`src/rtl/rps_pkg.sv`:
```
// rps_pkg -- shared types for the rock/paper/scissors round controller.
//   move_t   : encoded player move (11 is illegal and never latched)
//   result_t : round outcome as presented on the result output
//   state_t  : round controller FSM states
//   beats()  : standard RPS win rule, true when a beats b
package rps_pkg;

  typedef enum logic [1:0] {
    MV_ROCK     = 2'b00,
    MV_PAPER    = 2'b01,
    MV_SCISSORS = 2'b10,
    MV_ILLEGAL  = 2'b11
  } move_t;

  typedef enum logic [1:0] {
    RES_DRAW = 2'b00,
    RES_P1   = 2'b01,
    RES_P2   = 2'b10
  } result_t;

  typedef enum logic [2:0] {
    ST_IDLE,
    ST_CLR,
    ST_ARM,
    ST_PLAY,
    ST_JUDGE,
    ST_SHOW,
    ST_OVER
  } state_t;

  function automatic logic beats(move_t a, move_t b);
    return ((a == MV_ROCK)     && (b == MV_SCISSORS)) ||
           ((a == MV_PAPER)    && (b == MV_ROCK))     ||
           ((a == MV_SCISSORS) && (b == MV_PAPER));
  endfunction

endpackage

```
`src/rtl/rps_round_ctrl_if.sv`:
```
// rps_round_ctrl_if -- player, timer and result signals of rps_round_ctrl.
//   start                   : one-cycle match start request
//   p1/p2_valid, p1/p2_move : player move strobes and moves
//   timer_done              : round timer hit_target (high when idle/expired)
//   timer_rst, timer_start  : round timer sync reset and count level
//   result, result_valid    : round outcome and its one-cycle qualifier
//   p1/p2_score, match_over : running match state
// master drives the player/timer inputs, slave is the controller.
interface rps_round_ctrl_if
  import rps_pkg::*;
#(
  parameter int unsigned SCORE_W = 3
);
  logic               start;
  logic               p1_valid;
  logic               p2_valid;
  move_t              p1_move;
  move_t              p2_move;
  logic               timer_done;
  logic               timer_rst;
  logic               timer_start;
  result_t            result;
  logic               result_valid;
  logic [SCORE_W-1:0] p1_score;
  logic [SCORE_W-1:0] p2_score;
  logic               match_over;

  modport master (
    output start, p1_valid, p2_valid, p1_move, p2_move, timer_done,
    input  timer_rst, timer_start, result, result_valid,
           p1_score, p2_score, match_over
  );

  modport slave (
    input  start, p1_valid, p2_valid, p1_move, p2_move, timer_done,
    output timer_rst, timer_start, result, result_valid,
           p1_score, p2_score, match_over
  );
endinterface

```
`src/rtl/rps_judge.sv`:
```
// rps_judge -- combinational round judge.
//   p1_move_i/p2_move_i : latched moves
//   p1_has_i/p2_has_i   : move presence flags
//   result_o            : both present -> RPS rule, one present -> that
//                         player wins, none -> draw
module rps_judge
  import rps_pkg::*;
(
  input  move_t   p1_move_i,
  input  move_t   p2_move_i,
  input  logic    p1_has_i,
  input  logic    p2_has_i,
  output result_t result_o
);
  always_comb begin
    result_o = RES_DRAW;
    if (p1_has_i && p2_has_i) begin
      if (beats(p1_move_i, p2_move_i))      result_o = RES_P1;
      else if (beats(p2_move_i, p1_move_i)) result_o = RES_P2;
    end else if (p1_has_i) begin
      result_o = RES_P1;
    end else if (p2_has_i) begin
      result_o = RES_P2;
    end
  end
endmodule

```
`src/rtl/rps_round_ctrl.sv`:
```
// rps_round_ctrl -- rock/paper/scissors match controller.
// Runs rounds CLR -> ARM -> PLAY -> JUDGE -> SHOW until a player reaches
// WIN_SCORE, then parks in OVER until the next start.
//   clk, reset : system clock, asynchronous active-low reset
//   bus        : rps_round_ctrl_if.slave (players, round timer, results)
//   draw_count : only when RPS_DRAW_COUNT_EN is defined; saturating count
//                of drawn rounds, cleared with the scores
// All outputs are registered.
module rps_round_ctrl
  import rps_pkg::*;
#(
  parameter int unsigned WIN_SCORE = 3,
  parameter int unsigned SCORE_W   = 3
) (
  input  logic               clk,
  input  logic               reset,
  rps_round_ctrl_if.slave    bus
`ifdef RPS_DRAW_COUNT_EN
  ,
  output logic [SCORE_W-1:0] draw_count
`endif
);

  localparam logic [SCORE_W-1:0] WIN_Q = SCORE_W'(WIN_SCORE);

  state_t             state_q;
  move_t              p1_mv_q, p2_mv_q, p1_mv_d, p2_mv_d;
  logic               p1_has_q, p2_has_q, p1_has_d, p2_has_d;
  logic               p1_take, p2_take;
  result_t            result_q, judge_res;
  logic               result_valid_q;
  logic [SCORE_W-1:0] p1_score_q, p2_score_q;
  logic               timer_rst_q, timer_start_q, match_over_q;
  logic               win_hit;
`ifdef RPS_DRAW_COUNT_EN
  logic [SCORE_W-1:0] draw_q;
`endif

  // First legal move wins; a strobe coinciding with expiry still counts
  // because the PLAY exit below uses the _d view.
  assign p1_take  = (state_q == ST_PLAY) && bus.p1_valid && !p1_has_q &&
                    (bus.p1_move != MV_ILLEGAL);
  assign p2_take  = (state_q == ST_PLAY) && bus.p2_valid && !p2_has_q &&
                    (bus.p2_move != MV_ILLEGAL);
  assign p1_has_d = p1_has_q | p1_take;
  assign p2_has_d = p2_has_q | p2_take;
  assign p1_mv_d  = p1_take ? bus.p1_move : p1_mv_q;
  assign p2_mv_d  = p2_take ? bus.p2_move : p2_mv_q;
  assign win_hit  = (p1_score_q == WIN_Q) || (p2_score_q == WIN_Q);

  rps_judge u_judge (
    .p1_move_i (p1_mv_q),
    .p2_move_i (p2_mv_q),
    .p1_has_i  (p1_has_q),
    .p2_has_i  (p2_has_q),
    .result_o  (judge_res)
  );

  always_ff @(posedge clk or negedge reset) begin
    if (!reset) begin
      state_q        <= ST_IDLE;
      p1_mv_q        <= MV_ROCK;
      p2_mv_q        <= MV_ROCK;
      p1_has_q       <= 1'b0;
      p2_has_q       <= 1'b0;
      result_q       <= RES_DRAW;
      result_valid_q <= 1'b0;
      p1_score_q     <= '0;
      p2_score_q     <= '0;
      timer_rst_q    <= 1'b1;
      timer_start_q  <= 1'b0;
      match_over_q   <= 1'b0;
`ifdef RPS_DRAW_COUNT_EN
      draw_q         <= '0;
`endif
    end else begin
      result_valid_q <= 1'b0;
      case (state_q)
        ST_IDLE, ST_OVER: begin
          timer_rst_q   <= 1'b0;
          timer_start_q <= 1'b0;
          if (bus.start) begin
            state_q      <= ST_CLR;
            p1_score_q   <= '0;
            p2_score_q   <= '0;
            match_over_q <= 1'b0;
            timer_rst_q  <= 1'b1;   // high for exactly the CLR cycle
`ifdef RPS_DRAW_COUNT_EN
            draw_q       <= '0;
`endif
          end
        end
        ST_CLR: begin
          timer_rst_q   <= 1'b0;
          timer_start_q <= 1'b1;
          p1_has_q      <= 1'b0;
          p2_has_q      <= 1'b0;
          state_q       <= ST_ARM;
        end
        ST_ARM: begin
          // timer_done is still the idle indication here, not expiry
          if (!bus.timer_done) state_q <= ST_PLAY;
        end
        ST_PLAY: begin
          p1_has_q <= p1_has_d;
          p2_has_q <= p2_has_d;
          p1_mv_q  <= p1_mv_d;
          p2_mv_q  <= p2_mv_d;
          if ((p1_has_d && p2_has_d) || bus.timer_done) begin
            state_q       <= ST_JUDGE;
            timer_start_q <= 1'b0;
          end
        end
        ST_JUDGE: begin
          result_q       <= judge_res;
          result_valid_q <= 1'b1;     // high during SHOW
          state_q        <= ST_SHOW;
          if (judge_res == RES_P1 && p1_score_q != WIN_Q)
            p1_score_q <= p1_score_q + 1'b1;
          if (judge_res == RES_P2 && p2_score_q != WIN_Q)
            p2_score_q <= p2_score_q + 1'b1;
`ifdef RPS_DRAW_COUNT_EN
          if (judge_res == RES_DRAW && draw_q != '1)
            draw_q <= draw_q + 1'b1;
`endif
        end
        ST_SHOW: begin
          if (win_hit) begin
            state_q      <= ST_OVER;
            match_over_q <= 1'b1;
          end else begin
            state_q     <= ST_CLR;
            timer_rst_q <= 1'b1;
          end
        end
        default: state_q <= ST_IDLE;
      endcase
    end
  end

  assign bus.timer_rst    = timer_rst_q;
  assign bus.timer_start  = timer_start_q;
  assign bus.result       = result_q;
  assign bus.result_valid = result_valid_q;
  assign bus.p1_score     = p1_score_q;
  assign bus.p2_score     = p2_score_q;
  assign bus.match_over   = match_over_q;
`ifdef RPS_DRAW_COUNT_EN
  assign draw_count       = draw_q;
`endif

endmodule
```
`src/flat_wrapper.sv`:
```
// flat-port wrapper written by rule: the top's interface ports become plain ports
module rps_round_ctrl_flat import rps_pkg::*;
#(
  parameter int unsigned WIN_SCORE = 3,
  parameter int unsigned SCORE_W   = 3
)
  (clk, reset, bus_start, bus_p1_valid, bus_p2_valid, bus_p1_move, bus_p2_move, bus_timer_done, bus_timer_rst, bus_timer_start, bus_result, bus_result_valid, bus_p1_score, bus_p2_score, bus_match_over);
  rps_round_ctrl_if #(.SCORE_W(SCORE_W)) bus_i ();
  input  logic clk;
  input  logic reset;
  input wire logic [$bits(bus_i.start)-1:0] bus_start;
  input wire logic [$bits(bus_i.p1_valid)-1:0] bus_p1_valid;
  input wire logic [$bits(bus_i.p2_valid)-1:0] bus_p2_valid;
  input wire logic [$bits(bus_i.p1_move)-1:0] bus_p1_move;
  input wire logic [$bits(bus_i.p2_move)-1:0] bus_p2_move;
  input wire logic [$bits(bus_i.timer_done)-1:0] bus_timer_done;
  output wire logic [$bits(bus_i.timer_rst)-1:0] bus_timer_rst;
  output wire logic [$bits(bus_i.timer_start)-1:0] bus_timer_start;
  output wire logic [$bits(bus_i.result)-1:0] bus_result;
  output wire logic [$bits(bus_i.result_valid)-1:0] bus_result_valid;
  output wire logic [$bits(bus_i.p1_score)-1:0] bus_p1_score;
  output wire logic [$bits(bus_i.p2_score)-1:0] bus_p2_score;
  output wire logic [$bits(bus_i.match_over)-1:0] bus_match_over;
  assign bus_i.start = bus_start;
  assign bus_i.p1_valid = bus_p1_valid;
  assign bus_i.p2_valid = bus_p2_valid;
  assign bus_i.p1_move = bus_p1_move;
  assign bus_i.p2_move = bus_p2_move;
  assign bus_i.timer_done = bus_timer_done;
  assign bus_timer_rst = bus_i.timer_rst;
  assign bus_timer_start = bus_i.timer_start;
  assign bus_result = bus_i.result;
  assign bus_result_valid = bus_i.result_valid;
  assign bus_p1_score = bus_i.p1_score;
  assign bus_p2_score = bus_i.p2_score;
  assign bus_match_over = bus_i.match_over;
  rps_round_ctrl #(.WIN_SCORE(WIN_SCORE), .SCORE_W(SCORE_W)) u_core (.clk(clk), .reset(reset), .bus(bus_i));
endmodule
```
`config.mk`:
```
export PLATFORM = ihp-sg13g2
export DESIGN_NAME = rps_round_ctrl_flat
export DESIGN_NICKNAME = d
export VERILOG_FILES = /design/src/rtl/rps_pkg.sv /design/src/rtl/rps_round_ctrl_if.sv /design/src/rtl/rps_judge.sv /design/src/rtl/rps_round_ctrl.sv /design/src/flat_wrapper.sv
export SDC_FILE = /design/constraint.sdc
export NUM_CORES = 1
export LEC_CHECK = 0
export BUFFER_PORTS_ARGS = -buffer_cell sg13g2_buf_2
export CAP_MARGIN = 20
export CORE_AREA = 30 30 93 96
export DETAILED_ROUTE_END_ITERATION = 8
export DIE_AREA = 0 0 123 126
export GPL_TIMING_DRIVEN = 0
export PLACE_DENSITY = 0.8
export SLEW_MARGIN = 15
export SYNTH_ARGS = -nofsm -noshare
export SYNTH_HDL_FRONTEND = slang
export SYNTH_SLANG_ARGS = --single-unit
```
`constraint.sdc`:
```
create_clock -name clk -period 1.05 [get_ports clk]
set_input_delay 0.105 -clock clk [delete_from_list [all_inputs] [get_ports clk]]
set_output_delay 0.105 -clock clk [all_outputs]
set_load 0.05 [all_outputs]
```
==> flow_metrics.env <==
export IMPL_crit_family="simple AND/OR/NAND/NOR gates"
export IMPL_synth_xor_area_share_pct=0.675
export IMPL_yosys_warnings=1
export IMPL_critPathRequiredTime_ns=1.11
export IMPL_hp_class="in2reg"
export IMPL_comb_power_share_pct=48.3
export IMPL_grt_max_degree=9
export IMPL_crit_type="reg2reg"
export IMPL_first_pass_iters=4
export IMPL_holdBufCountCts=0
export IMPL_p_seq_share_pct=44.2
export IMPL_crit_buf_inv=3
export IMPL_pin_count=22
export IMPL_routed_via_density=6.29
export IMPL_vias=1264
export IMPL_synth_comb_area_leader="simple AND/OR/NAND/NOR gates"
export IMPL_area_delta_synth_final_pct=32.7
export IMPL_yosysTopAreaCell="dfrbpq_1"
export IMPL_skew_ns=0.00935
export IMPL_setup_viol=2
export IMPL_peakVddDrop_mv=9.17
export IMPL_wl_per_cell_microns=25.2
export IMPL_antenna_cells=0
export IMPL_sw_frac_of_total_pct=34.3
export IMPL_ys_seq_area_share_pct=47.9
export IMPL_fin_crit_sh_pct=103
export IMPL_fin_crit_ns=1.09
export IMPL_synth_compound_area_share_pct=17.6
export IMPL_synth_cell_types=27
export IMPL_antenna_found_initial=0
export IMPL_setup_slack_ns=-0.0351
export IMPL_final_util_pct=71.2
export IMPL_tightest_slew_ns=0.244
export IMPL_path_clk_slew_ns=0.07
export IMPL_crit_top_cell="buf_8"
export IMPL_cts_made_buffers=5
export IMPL_cp_slowest_stage_delay_ns=0.21
export IMPL_ys_ff_latch=21
export IMPL_synth_most_common_cell="nor2_1"
export IMPL_dieArea_sq_um=15500
export IMPL_routed_wirelength_microns=5070
export IMPL_rows=17
export IMPL_drc=0
export IMPL_track_usage_pct=4.19
export IMPL_syn_num_nets=149
export IMPL_grt_setup_unrepaired="true"
export IMPL_pwr_share_clk_pct=7.5
export IMPL_syn_area_sq_um=2150
export IMPL_syn_inst=139
export IMPL_p_leak_nw=90.3
export IMPL_grt_pass1_wl_microns=7310
export IMPL_yosys_area_top_type_share_pct=47.9
export IMPL_grt_pass1_vias=1141
export IMPL_p_int_mw=2.49
export IMPL_status="complete, but fails checks"
export IMPL_clk_latency_ns=0.21
export IMPL_p_sw_mw=1.30
export IMPL_fanout_violations=0
export IMPL_core_sq_um=4010
export IMPL_cts_sinks=21
export IMPL_arrival_ns=1.14
export IMPL_gp_congestion=0.505
export IMPL_hold_viol_final=0
export IMPL_power_density_nw_per_um2=1330
export IMPL_hpwl_microns=3530
export IMPL_crit_path_start_kind="flop"
export IMPL_netlist_top_cells_count="nor2_1, dfrbpq_1, a21oi_1"
export IMPL_dieWidth_microns=123
export IMPL_num_nets_final=210
export IMPL_htreeDepth=2
export IMPL_path_max_fanout=5
export IMPL_fmax_ghz=0.922
export IMPL_slowest_stage="dfrbpq_2"
export IMPL_worst_setup_path_end_kind="flop"
export IMPL_muxShareOfSynthArea_pct=0.844
export IMPL_syn_avg_cell_area_sq_um=15.5
export IMPL_tapCellCount=0
export IMPL_max_slew_margin_rel_pct=90.3
export IMPL_slew_viol_final=0
export IMPL_synth_area_top_cells="dfrbpq_1, nor2_1, a21oi_1"
export IMPL_dp_cells=169
export IMPL_ys_dominant_reg_cell="dfrbpq_1"
export IMPL_setup_tns_ns=-0.0453
export IMPL_die_y_microns=126
export IMPL_final_cells=201
export IMPL_synthSimpleGateAreaFrac_pct=25.5
export IMPL_cts_tree="done"
export IMPL_path_cells="buf_8 > buf_16 > nand2_2 > o21ai_1 > and2_2 > buf_8 > nand4_1 > a221oi_1"
export IMPL_drv_cap=0
export IMPL_start_util_pct=53.6
export IMPL_gr_total_overflow=0
export IMPL_drive_above_1_share_pct=29.9
export IMPL_antenna_left=0
export IMPL_cts_root_buf="buf_2"
export IMPL_io_buffers=21
export IMPL_first_iter_violations=112
export IMPL_clock_tree_buffer_depth=2
export IMPL_violations="negative setup slack"
export IMPL_reg2reg_slack_ns=-0.04
metal layers:
| layer | vias up | wire length [microns] | global-route usage (%) |
|---|---|---|---|
| Metal1 | 624 | - | - |
| Metal2 | 584 | 2630 | 11.4 |
| Metal3 | 56 | 2120 | 6.06 |
| Metal4 | 0 | 312 | 0 |
| Metal5 | - | 0 | 0 |
layout by cell type, fill, tap and decap left out, drive strengths merged:
cell	instances
nor3	3
and3	1
xor2	1
and2	4
inv	14
a21o	2
nor2	24
nand2	10
o21ai	14
a221oi	4
nor4	1
a21oi	15
nand3	4
buf	63
nand4	4
a22oi	3
mux2	1
dfrbpq	21
nor2b	6
nand2b	4
and4	2
power by group through the flow:
stage / sequential [mW] / clock (mW) / combinational [mW]
final: 1.68 / 0.284 / 1.83
after global routing: 1.70 / 0.312 / 1.96
after CTS: 1.66 / 0.289 / 1.59
after detailed placement: 1.67 / 0 / 1.34
after global placement: 1.66 / 0 / 1.25
after floorplan: 1.81 / 0 / 0.820
registers in the layout, summed over array words and instances, names as in the netlist:
| signal | flops |
|---|---|
| u_core.bus.match_over | 1 |
| u_core.state_q | 3 |
| u_core.p1_mv_q | 2 |
| u_core.p1_has_q | 1 |
| u_core.bus.p1_score | 3 |
| u_core.bus.result_valid | 1 |
| u_core.p2_has_q | 1 |
| u_core.bus.timer_rst | 1 |
| u_core.bus.p2_score | 3 |
| u_core.bus.result | 2 |
| u_core.p2_mv_q | 2 |
| u_core.bus.timer_start | 1 |
layout make-up:
cell class	count	area, sq um
repair buffers	56	648
clock inverters	3	16.3
fillers	202	1160
clock buffers	5	45.4
inverters	11	61.7
flip-flops and latches	21	1040
plain buffers	2	30.8
multi-input cells	103	1010
final timing paths:
kind / endpoint / cells past startpoint / from
worst max-delay path: u_core.bus.p1_score[1]$_DFFE_PN0P_ / 8 / u_core.state_q[2]$_DFFE_PN0P_
worst min-delay path: u_core.p1_has_q$_DFFE_PN0P_ / 3 / bus_p1_valid
worst max register to register: u_core.bus.p1_score[1]$_DFFE_PN0P_ / 8 / u_core.state_q[2]$_DFFE_PN0P_
worst min register to register: u_core.bus.result[0]$_DFFE_PN0P_ / 2 / u_core.bus.result[0]$_DFFE_PN0P_
max in group asynchronous: u_core.bus.p1_score[2]$_DFFE_PN0P_ / 3 / reset
min in group asynchronous: u_core.state_q[0]$_DFFE_PN0P_ / 2 / reset
metrics by stage:
step	cell area [sq um]	total power, mW	setup slack (ns)	hold slack [ns]
3_3_place_gp	2340	2.91	0.00151	0.273
6_report	2850	3.79	-0.0351	0.0879
4_1_cts	2670	3.54	-0.0341	0.0822
3_5_place_dp	2410	3.01	-0.350	0.287
5_1_grt	2850	3.97	-0.111	0.0838
2_1_floorplan	2150	2.63	0.0633	0.202
repair_timing:
| action | CTS | global route |
|---|---|---|
| resized for setup | 19 | 21 |
| pin swaps | 11 | 14 |
| gates cloned | 0 | 0 |
| setup buffers | 15 | 15 |
| endpoints found under the setup margin | 17 | 14 |
cells by family (layout without fill, tap and decap cells):
logic type,after synthesis,count (layout)
XOR/XNOR,1,1
AND/OR/NAND/NOR,63,63
AO/OA/AOI/OAI,38,38
multiplexers,1,1
flip-flops,21,21
buffers and inverters,15,77
worst reg2reg max path: cells and delay by family (launching register included):
kind                   cells  stage delay, ns
AOI/OAI and AO/OA          2            0.21
buffers and inverters      3            0.23
DFF                        1            0.21
and+or+nand+nor            3            0.30
(Power assumes the default switching activity.)
